`config.mk`:
```
export PLATFORM = asap7
export DESIGN_NAME = ram_arbiter
export DESIGN_NICKNAME = d
export VERILOG_FILES = /design/src/rtl/ram_arbiter.sv
export SDC_FILE = /design/constraint.sdc
export NUM_CORES = 1
export LEC_CHECK = 0
export BUFFER_PORTS_ARGS = -buffer_cell BUFx2_ASAP7_75t_R
export CELL_PAD_IN_SITES_DETAIL_PLACEMENT = 1
export CELL_PAD_IN_SITES_GLOBAL_PLACEMENT = 1
export CORE_UTILIZATION = 40
export CORNER = TC
export CTS_CLUSTER_SIZE = 8
export DETAILED_ROUTE_END_ITERATION = 8
export PLACE_DENSITY_LB_ADDON = 0.1
export SLEW_MARGIN = 20
export SYNTH_ARGS = -nofsm -noshare
export SYNTH_HDL_FRONTEND = slang
export SYNTH_SLANG_ARGS = --single-unit
```
`constraint.sdc`:
```
# times in ps, capacitances in fF
create_clock -name clk -period 320 [get_ports clk]
set_input_delay 64 -clock clk [delete_from_list [all_inputs] [get_ports clk]]
set_output_delay 64 -clock clk [all_outputs]
set_load 5 [all_outputs]
```
`src/rtl/ram_arbiter.sv`:
```
// ram_arbiter: a two-port arbiter and sequencer that sits in front of a single-port
// synchronous RAM.
//   - Port 0 is instruction fetch. Port 1 is data load/store.
//   - The winning command is registered onto the RAM pins.
//   - Read data comes back on a shared rdata bus, qualified by a one-cycle
//     rvalid0/rvalid1 pulse.
//   - Every output is registered, so there is no combinational path from a
//     req input to any output.
//
// Configuration macro: RAM_ARB_FIXED_PRIO_EN
//   defined     - fixed priority, port 0 always wins a tie.
//   undefined   - round-robin, the port that was not the last winner wins a tie.
//
// Ports:
//   clk, rst_n               clock (rising edge), async active-low reset
//   req0/1                   access request, held until the matching gnt is seen
//   we0/1, addr0/1, wdata0/1 command fields, stable while req is high
//   gnt0/1                   one-cycle pulse: request accepted
//   rvalid0/1                one-cycle pulse: rdata holds this port's read result
//   rdata                    shared read data
//   busy                     high whenever the sequencer is not idle
//   ram_we, ram_addr,
//   ram_data_in              registered command to the RAM
//   ram_data_out             RAM read data, valid the cycle after the address edge
module ram_arbiter #(
    parameter int ADDR_W = 8,
    parameter int DATA_W = 8
) (
    input  logic              clk,
    input  logic              rst_n,
    input  logic              req0,
    input  logic              req1,
    input  logic              we0,
    input  logic              we1,
    input  logic [ADDR_W-1:0] addr0,
    input  logic [ADDR_W-1:0] addr1,
    input  logic [DATA_W-1:0] wdata0,
    input  logic [DATA_W-1:0] wdata1,
    output logic              gnt0,
    output logic              gnt1,
    output logic              rvalid0,
    output logic              rvalid1,
    output logic [DATA_W-1:0] rdata,
    output logic              busy,
    output logic              ram_we,
    output logic [ADDR_W-1:0] ram_addr,
    output logic [DATA_W-1:0] ram_data_in,
    input  logic [DATA_W-1:0] ram_data_out
);

    typedef enum logic [1:0] {IDLE, ACCESS, RDWAIT, RESP} state_t;

    state_t            state, state_nx;
    logic              win, win_nx;      // 0 = port 0 owns the current access
    logic              pick;             // winner if a request is taken this cycle
    logic              gnt0_nx, gnt1_nx, rvalid0_nx, rvalid1_nx, busy_nx, ram_we_nx;
    logic [ADDR_W-1:0] ram_addr_nx;
    logic [DATA_W-1:0] ram_din_nx, rdata_nx;
`ifndef RAM_ARB_FIXED_PRIO_EN
    logic              last, last_nx;    // last winner; resets to 1 so port 0 wins the first tie
`endif

    always_ff @(posedge clk or negedge rst_n) begin
        if (!rst_n) begin
            state       <= IDLE;
            win         <= 1'b0;
            gnt0        <= 1'b0;
            gnt1        <= 1'b0;
            rvalid0     <= 1'b0;
            rvalid1     <= 1'b0;
            busy        <= 1'b0;
            ram_we      <= 1'b0;
            ram_addr    <= '0;
            ram_data_in <= '0;
            rdata       <= '0;
`ifndef RAM_ARB_FIXED_PRIO_EN
            last        <= 1'b1;
`endif
        end else begin
            state       <= state_nx;
            win         <= win_nx;
            gnt0        <= gnt0_nx;
            gnt1        <= gnt1_nx;
            rvalid0     <= rvalid0_nx;
            rvalid1     <= rvalid1_nx;
            busy        <= busy_nx;
            ram_we      <= ram_we_nx;
            ram_addr    <= ram_addr_nx;
            ram_data_in <= ram_din_nx;
            rdata       <= rdata_nx;
`ifndef RAM_ARB_FIXED_PRIO_EN
            last        <= last_nx;
`endif
        end
    end

    always_comb begin
        state_nx    = state;
        win_nx      = win;
        gnt0_nx     = 1'b0;
        gnt1_nx     = 1'b0;
        rvalid0_nx  = 1'b0;
        rvalid1_nx  = 1'b0;
        ram_we_nx   = 1'b0;
        ram_addr_nx = ram_addr;
        ram_din_nx  = ram_data_in;
        rdata_nx    = rdata;
`ifdef RAM_ARB_FIXED_PRIO_EN
        pick        = !req0;
`else
        last_nx     = last;
        pick        = (req0 && req1) ? !last : req1;
`endif
        case (state)
            IDLE: begin
                if (req0 || req1) begin
                    // Gnt is raised for the ACCESS cycle, together with the RAM command.
                    state_nx    = ACCESS;
                    win_nx      = pick;
                    gnt0_nx     = !pick;
                    gnt1_nx     = pick;
                    ram_we_nx   = pick ? we1 : we0;
                    ram_addr_nx = pick ? addr1 : addr0;
                    ram_din_nx  = pick ? wdata1 : wdata0;
                end
            end
            ACCESS: begin
                state_nx = ram_we ? IDLE : RDWAIT;
`ifndef RAM_ARB_FIXED_PRIO_EN
                last_nx  = win;
`endif
            end
            RDWAIT: begin
                rdata_nx   = ram_data_out;
                rvalid0_nx = !win;
                rvalid1_nx = win;
                state_nx   = RESP;
            end
            RESP:    state_nx = IDLE;
            default: state_nx = IDLE;
        endcase
        busy_nx = (state_nx != IDLE);
    end

endmodule

```
==> results of run 1 <==
-- path summary, 6_finish.rpt --
path / to / depth (start not counted)
setup / recovery: ram_data_in[7] / 4
hold / removal: rdata[4] / 1
setup reg to reg: ram_data_in[7] / 4
hold reg to reg: last / 1
max in group asynchronous: ram_addr[7] / 2
min in group clk: ram_addr[6] / 2
-- flip-flops by register name, summed over array words and instances (netlist names) --
register and flops:
ram_addr 8, ram_data_in 8, rdata 8, state 2, busy 1, gnt0 1
gnt1 1, last 1, ram_we 1, rvalid0 1, rvalid1 1, win 1
-- logic make-up after synthesis --
| family | Yosys count | share of synthesized area, % |
|---|---|---|
| simple gates | 36 | 13.8 |
| compound gates | 44 | 21.3 |
| buf+inv | 41 | 9.06 |
| flops | 34 | 55.6 |
| other cells | 1 | 0.189 |
-- cells in the mapped netlist --
cell type / number
AND2x2: 17
AND2x4: 1
AND3x1: 14
AO21x1: 20
AO221x1: 5
AOI21x1: 1
BUFx2: 4
BUFx3: 2
BUFx6f: 1
DFFASRHQNx1: 34
INVx1: 34
NAND2x1: 2
OA21x2: 5
OA22x2: 11
OAI21x1: 2
OR2x2: 1
OR3x1: 1
TIEHIx1: 1
-- layer usage --
layer  global-route usage, %  vias up  part of all wire, %
M1                         -      691                    -
M6                         0        0                    0
M4                      3.83       48                   11
M5                      3.48        0                  8.1
M7                         0        -                    0
M3                      13.9      121                   45
M2                      15.4      941                   36
-- cell type report --
class	count	area (um2)	area share [%]
clock buffer	6	0.539	1.69
timing repair buffer	77	5.64	17.7
sequential	34	12.9	40.4
inverter	34	1.49	4.66
multi-input combinational	80	8.15	25.5
clock inverter	2	0.146	0.457
tie	34	1.49	4.66
tap	54	1.57	4.93
-- stage by stage --
stage	total power, uW	setup slack (ps)	instance area, um2	util (%)
floorplan	537	112	24.6	-
CTS	695	90.0	31.9	57.9
finish	690	91.2	31.9	57.9
global route	715	83.0	31.9	57.9
detailed placement	625	85.2	31.2	56.7
global placement	622	86.7	31.2	56.7
-- power by group through the flow --
stage / combinational [uW] / clock (uW) / sequential (uW)
floorplan: 299 / 0 / 238
global placement: 383 / 0 / 239
detailed placement: 385 / 0 / 240
CTS: 386 / 73.8 / 236
global route: 400 / 77.1 / 238
finish: 383 / 72.2 / 235
-- critical path, stage by stage, from the launching register on --
cell         delay (ps)
DFFASRHQNx1          76
AND2x4               28
OA21x2               49
AND3x1               34
AO221x1              21
==> results.json, run 1 <==
{
  "outcome": "finished, final reports clean",
  "die_height_um": 9.61,
  "cts_hold_buf": 0,
  "cts_tree": "built",
  "start_util_pct": 42.1,
  "netlist-cell-type-count": 18,
  "instances_no_fill": 321,
  "cts-root-buf": "BUFx2",
  "switching_power_uw": 291,
  "drt_iter0_markers": 12,
  "tns_ps": 0,
  "clock_sinks": 34,
  "ioPinCount": 76,
  "ys_top_cells_by_area": "DFFASRHQNx1, AO21x1, OA22x2, AND2x2, INVx1",
  "worstPathRequired_ps": 353,
  "seq_area_frac_synth_pct": 55.6,
  "r2r-start": "state[1]",
  "final_nets": 312,
  "p_clk_share_pct": 10.5,
  "p_seq_share_pct": 34.1,
  "overflow": 0,
  "drive_gt1_share_pct": 44.9,
  "critical_path_class": "reg -> reg",
  "combPwrFrac_pct": 55.5,
  "startpoint": "state[1]",
  "first_global_vias": 1854,
  "m2Wirelength_um": 192,
  "clockBufferDepth": 2,
  "ys_ff_latch": 34,
  "hold_path_class": "in -> async",
  "whs_ps": 11.0,
  "port_buffers": 75,
  "insertedDiodeCount": 0,
  "period_minus_slack_ps": 229,
  "power_leakage_uw": 0.0198,
  "setup-violations-final": 0,
  "crit_arrival_ps": 262,
  "gp_congestion": 0.511,
  "synth_area_per_cell_um2": 0.149,
  "drv_slew": 0,
  "num_vias": 1801,
  "maxCapViolCount": 0,
  "via_per_inst": 5.61,
  "drc": 0,
  "fmax_mhz": 4370,
  "core_area_um2": 55.1,
  "crit_path_max_fanout": 19,
  "powerDensity_nw_per_um2": 21600,
  "tightest_slew_ps": 128,
  "mostFrequentLayoutCell": "BUFx2",
  "period_share_pct": 71.5,
  "routed_wirelength_um": 530,
  "swShare_pct": 42.2,
  "synth_area_um2": 23.2,
  "hold_viol": 0,
  "routedWlPerCell_um": 1.65,
  "wl_m3_um": 236,
  "synth.top_cell.area_share_pct": 55.6,
  "clock_skew_ps": 5.72,
  "crit_path_end_kind": "flip-flop",
  "synth_top_area_cell": "DFFASRHQNx1",
  "place_hpwl_um": 417,
  "p_int_uw": 399,
  "antenna_left": 0,
  "cp-start-kind": "flip-flop",
  "die_width_um": 9.61,
  "fillCellCount": 444,
  "m4_length_um": 58,
  "htree_levels": 2,
  "cts_resized": 0,
  "path_clk_slew_ps": 34,
  "firstDrtPassIters": 3,
  "grt_pass1_wl_um": 844,
  "place_inst": 313,
  "synthCells": 156,
  "num_rows": 27,
  "grtUsageTotal_pct": 7.41,
  "die-area_um2": 92.4,
  "cts_buffers": 5,
  "r2r_slack_ps": 91,
  "rsz0062_at_grt": "false",
  "ir_drop_mv": 4.04,
  "grt_start_max_net_pins": 20,
  "relSlewSlack_pct": 60.1,
  "final_cell_mix": "BUFx2, INVx1, DFFASRHQNx1, TIEHIx1, AO21x1",
  "cts_setup_buffers": 0,
  "ys_warn_count": 1,
  "clkLatencyLatePin_ps": 52,
  "area_growth_pct": 37.7
}
Power figures use the tool's default switching activity.
==> run 2, diff against run 1 <==
CORE_UTILIZATION = 37   (was 40)
clock period = 230 ps   (was 320 ps; I/O delays follow)
==> run 2 against run 1 <==
  * Maximum frequency grew 3.4%
  * Register-to-register slack lost 82 ps
  * Critical path type unchanged
  * Sequential power grew 39%
  * Via count shrank 1.2%
  * First-iteration DRC count grew to 3.7 times the previous value
  * Core utilization shrank 4.9 points
  * Final cell count grew 2.8%
  * Sequential share of layout area shrank 0.97 points
  * Routed wire length shrank 0.94%
  * Non-clock buffer count grew 5
  * Global-route usage shrank 0.56 points
  * Clock-buffer cell count grew 2
==> results.json, run 2 (synthesis gave the netlist of run 1 again) <==
{
  "port_buffers": 75,
  "ff2ff_path_depth": 4,
  "crit_chain": "AND2x4 > OA21x2 > AND3x1 > AO221x1",
  "critical-path-top-delay-family": "flip-flops",
  "grt_pass1_wl_um": 876,
  "place_hpwl_um": 415,
  "hold_depth": 2,
  "drive_gt1_share_pct": 46.0,
  "cts_setup_buffers": 0,
  "cts_tree": "built",
  "relSlewSlack_pct": 61.7,
  "grtUsageTotal_pct": 6.86,
  "cts_hold_buf": 1,
  "hold_path_class": "in -> reg",
  "r2r-start": "state[1]",
  "crit_arrival_ps": 254,
  "clock_skew_ps": 4.13,
  "period_share_pct": 96.2,
  "drt_iter0_markers": 44,
  "tightest_slew_ps": 123,
  "worstPathRequired_ps": 263,
  "fmax_mhz": 4520,
  "cts-root-buf": "BUFx2",
  "path_buf_inv": 0,
  "mostFrequentLayoutCell": "BUFx2",
  "crit_path_top_delay_cell": "DFFASRHQNx1",
  "via_per_inst": 5.39,
  "whs_ps": 14.3,
  "num_vias": 1780,
  "worstHoldStart": "addr1[6]",
  "startpoint": "state[1]",
  "routedWlPerCell_um": 1.59,
  "drv_slew": 0,
  "swShare_pct": 40.8,
  "max_stage_delay_ps": 75,
  "cp-start-kind": "flip-flop",
  "cts_buffers": 5,
  "firstDrtPassIters": 4,
  "path_clk_slew_ps": 32,
  "combPwrFrac_pct": 55.1,
  "die_width_um": 9.92,
  "drc": 0,
  "ioPinCount": 76,
  "tns_ps": 0,
  "period_minus_slack_ps": 221,
  "antenna_left": 0,
  "die_height_um": 9.92,
  "switching_power_uw": 403,
  "clkLatencyLatePin_ps": 51,
  "maxCapViolCount": 0,
  "gp_congestion": 0.524,
  "r2r-end": "ram_addr[7]",
  "num_rows": 29,
  "p_int_uw": 584,
  "start_util_pct": 37.6,
  "fillCellCount": 471,
  "p_clk_share_pct": 11.8,
  "final_nets": 317,
  "overflow": 0,
  "area_growth_pct": 41.1,
  "crit_path_max_fanout": 13,
  "power_leakage_uw": 0.0208,
  "clockBufferDepth": 2,
  "min_to": "ram_addr[6]",
  "ir_drop_mv": 5.53,
  "grt_start_max_net_pins": 20,
  "power_uw": 987,
  "largest_registers": "ram_addr: 8 flops, ram_data_in: 8 flops, rdata: 8 flops",
  "final_cell_mix": "BUFx2, INVx1, DFFASRHQNx1, TIEHIx1, AO21x1",
  "outcome": "finished, final reports clean",
  "crit_path_end_kind": "flip-flop",
  "wl_m3_um": 240,
  "routed_wirelength_um": 525,
  "htree_levels": 2,
  "m2Wirelength_um": 186,
  "cts_resized": 0,
  "p_seq_share_pct": 33.1,
  "die-area_um2": 98.3,
  "insertedDiodeCount": 0,
  "setup-violations-final": 0,
  "core_area_um2": 61.7,
  "critical_path_class": "reg -> reg",
  "clock_sinks": 34,
  "powerDensity_nw_per_um2": 30200,
  "r2r_slack_ps": 9,
  "m4_length_um": 59,
  "hold_viol": 0,
  "rsz0062_at_grt": "false",
  "first_global_vias": 1955
}
run 2: metrics by stage:
step	std cells	worst slack [ps]	util [%]	area [um2]
floorplan	189	22.0	-	24.6
global placement	321	18.3	51.5	31.8
detailed placement	321	11.8	51.5	31.8
CTS	330	9.17	53.0	32.7
global route	330	1.55	53.0	32.7
finish	330	8.85	53.0	32.7
run 2: how the worst max path moves through the flow:
stage | end | slack, ps | cells after the start
3_5_place_dp | ram_addr[7] | 12 | 4
4_1_cts | ram_addr[7] | 9 | 4
6_report | ram_addr[7] | 9 | 4
5_1_grt | ram_addr[7] | 2 | 4
3_3_place_gp | ram_addr[7] | 18 | 4
2_1_floorplan | ram_addr[0] | 22 | 5
run 2: power by group through the flow:
stage | Clock (uW) | Sequential (uW) | Combinational [uW]
after detailed placement | 0 | 334 | 548
after global placement | 0 | 332 | 546
after CTS | 119 | 327 | 550
after floorplan | 0 | 331 | 416
final | 116 | 327 | 544
after global routing | 124 | 331 | 573
run 2: layer usage:
metal / global-route usage (%) / vias to the layer above / share of wire, %
M1: - / 701 / -
M2: 12.9 / 927 / 35
M3: 13.7 / 107 / 46
M4: 4.18 / 45 / 11
M5: 3.02 / 0 / 7.4
M6: 0 / 0 / 0
M7: 0 / - / 0
run 2: cell type report:
class,count,area (um2),share of cell area [%]
Sequential cell,34,12.9,39.4
Multi-Input combinational cell,80,8.15,24.9
Timing Repair Buffer,82,6.18,18.9
Tap cell,58,1.69,5.17
Inverter,34,1.49,4.55
Tie cell,34,1.49,4.55
Clock buffer,8,0.816,2.50
==> run 3, diff against run 2 <==
MAX_ROUTING_LAYER = M5   (was unset)
==> run 3 against run 2 <==
  * Sequential share of layout area increased by 0.34 points
  * Critical path type unchanged
  * Combinational power is essentially flat
  * Final cell count decreased by 0.61%
  * First-iteration DRC count increased by 2.3%
  * Sequential power is essentially flat
  * Highest routed layer unchanged
  * Largest power group unchanged
  * Die area unchanged
  * Final area fell by 0.85%
  * Worst setup slack improved by 5.6 ps
  * Non-clock buffer count unchanged
  * Register-to-register slack improved by 6 ps
  * Worst hold slack better by 0.92 ps
==> results.json, run 3 (synthesis gave the netlist of run 1 again) <==
{
  "fmax_mhz": 4640,
  "relSlewSlack_pct": 61.9,
  "outcome": "finished, final reports clean",
  "port_buffers": 75,
  "worstPathRequired_ps": 263,
  "switching_power_uw": 400,
  "grt_pass1_wl_um": 858,
  "tightest_slew_ps": 122,
  "core_area_um2": 61.7,
  "drive_gt1_share_pct": 45.6,
  "hold_viol": 0,
  "num_vias": 1767,
  "tns_ps": 0,
  "period_share_pct": 93.7,
  "die_width_um": 9.92,
  "p_seq_share_pct": 34.0,
  "power_leakage_uw": 0.0204,
  "place_hpwl_um": 412,
  "fillCellCount": 477,
  "first_global_vias": 1859,
  "drt_iter0_markers": 45,
  "cts-root-buf": "BUFx2",
  "clockBufferDepth": 2,
  "place_inst": 321,
  "ioPinCount": 76,
  "crit_path_max_fanout": 13,
  "instances_no_fill": 328,
  "routed_wirelength_um": 518,
  "htree_levels": 2,
  "drc": 0,
  "largest_registers": "ram_addr: 8 flops, ram_data_in: 8 flops, rdata: 8 flops",
  "path_clk_slew_ps": 29,
  "regArea_um2": 12.9,
  "start_util_pct": 37.6,
  "hold_path_class": "in -> reg",
  "p_int_uw": 562,
  "crit_path_end_kind": "flip-flop",
  "clock_sinks": 34,
  "ir_drop_mv": 4.91,
  "via_per_inst": 5.39,
  "clock_skew_ps": 3.54,
  "gp_congestion": 0.550,
  "crit_arrival_ps": 248,
  "final_cell_mix": "BUFx2, INVx1, DFFASRHQNx1, TIEHIx1, AO21x1",
  "rsz0062_at_grt": "false",
  "antenna_left": 0,
  "grt_start_max_net_pins": 20,
  "cts_tree": "built",
  "cp-start-kind": "flip-flop",
  "setup-violations-final": 0,
  "combPwrFrac_pct": 56.6,
  "critical_path_class": "reg -> reg",
  "drv_slew": 0,
  "powerDensity_nw_per_um2": 29700,
  "clkLatencyLatePin_ps": 50,
  "num_rows": 29,
  "multi_input_area_um2": 8.15,
  "cts_buffers": 5,
  "period_minus_slack_ps": 216,
  "swShare_pct": 41.6,
  "area_growth_pct": 39.9,
  "routedWlPerCell_um": 1.58,
  "die_height_um": 9.92,
  "grtUsageTotal_pct": 8.94,
  "die-area_um2": 98.3,
  "insertedDiodeCount": 0,
  "final_nets": 317,
  "overflow": 0,
  "p_clk_share_pct": 9.4,
  "firstDrtPassIters": 3,
  "maxCapViolCount": 0,
  "mostFrequentLayoutCell": "BUFx2"
}
==> run 3: cell types whose count changed in the layout (fill, tap and decap cells not counted) <==
cell / delta
BUFx2: -1
BUFx10: -1
==> run 3: power by group through the flow <==
stage	Clock (uW)	Sequential (uW)	Combinational, uW
after global placement	0	332	546
after global routing	97.2	332	570
final	90.6	327	545
after floorplan	0	331	416
after detailed placement	0	333	547
after CTS	92.5	328	549
==> run 3: routing by layer <==
| layer | wire, um | vias to the layer above | GRT usage (%) |
|---|---|---|---|
| M3 | 242 | 100 | 13.9 |
| M4 | 47 | 47 | 3.60 |
| M5 | 33 | 0 | 3.02 |
| M2 | 194 | 921 | 13.2 |
| M6 | 0 | 0 | - |
| M1 | - | 699 | - |
| M7 | 0 | - | - |
==> run 3: worst paths after layout <==
| kind | startpoint | end | slack (ps) | depth (start not counted) |
|---|---|---|---|---|
| max in group asynchronous | rst_n | rdata[5] | 148 | 3 |
| min | addr1[5] | ram_addr[5] | 15 | 2 |
| max | state[1] | ram_addr[6] | 14 | 4 |
| min reg2reg | win | last | 61 | 1 |
| min in group asynchronous | rst_n | rdata[3] | 15 | 2 |
| max reg2reg | state[1] | ram_addr[6] | 14 | 4 |
==> run 3: layout make-up <==
| cell class | count | area share (%) |
|---|---|---|
| Tie cell | 34 | 4.59 |
| Sequential cell | 34 | 39.7 |
| Clock buffer | 6 | 1.66 |
| Inverter | 34 | 4.59 |
| Tap cell | 58 | 5.22 |
| Multi-Input combinational cell | 80 | 25.1 |
| Timing Repair Buffer | 82 | 19.1 |
==> run 3: metrics by stage <==
step | total power, uW | utilization [%] | hold WS, ps | instance area, um2 | worst slack, ps
detailed placement | 880 | 51.5 | 61.3 | 31.8 | 16.7
floorplan | 747 | - | 19.3 | 24.6 | 22.0
global placement | 878 | 51.5 | 61.7 | 31.8 | 18.5
global route | 999 | 52.5 | 11.5 | 32.4 | 5.33
CTS | 969 | 52.4 | 0.321 | 32.4 | 14.0
finish | 962 | 52.5 | 15.2 | 32.4 | 14.4
==> run 3: critical path, cell delays in order, from the launching register on <==
cell and delay (ps):
DFFASRHQNx1 73, AND2x4 28, OA21x2 41, AND3x1 31, AO221x1 21
==> run 3: what timing repair did <==
action | in CTS | in global routing
hold buffers | 0 | 1
hold endpoints to repair | 0 | 4
setup buffers | 0 | 0
gates resized for setup | 0 | 0
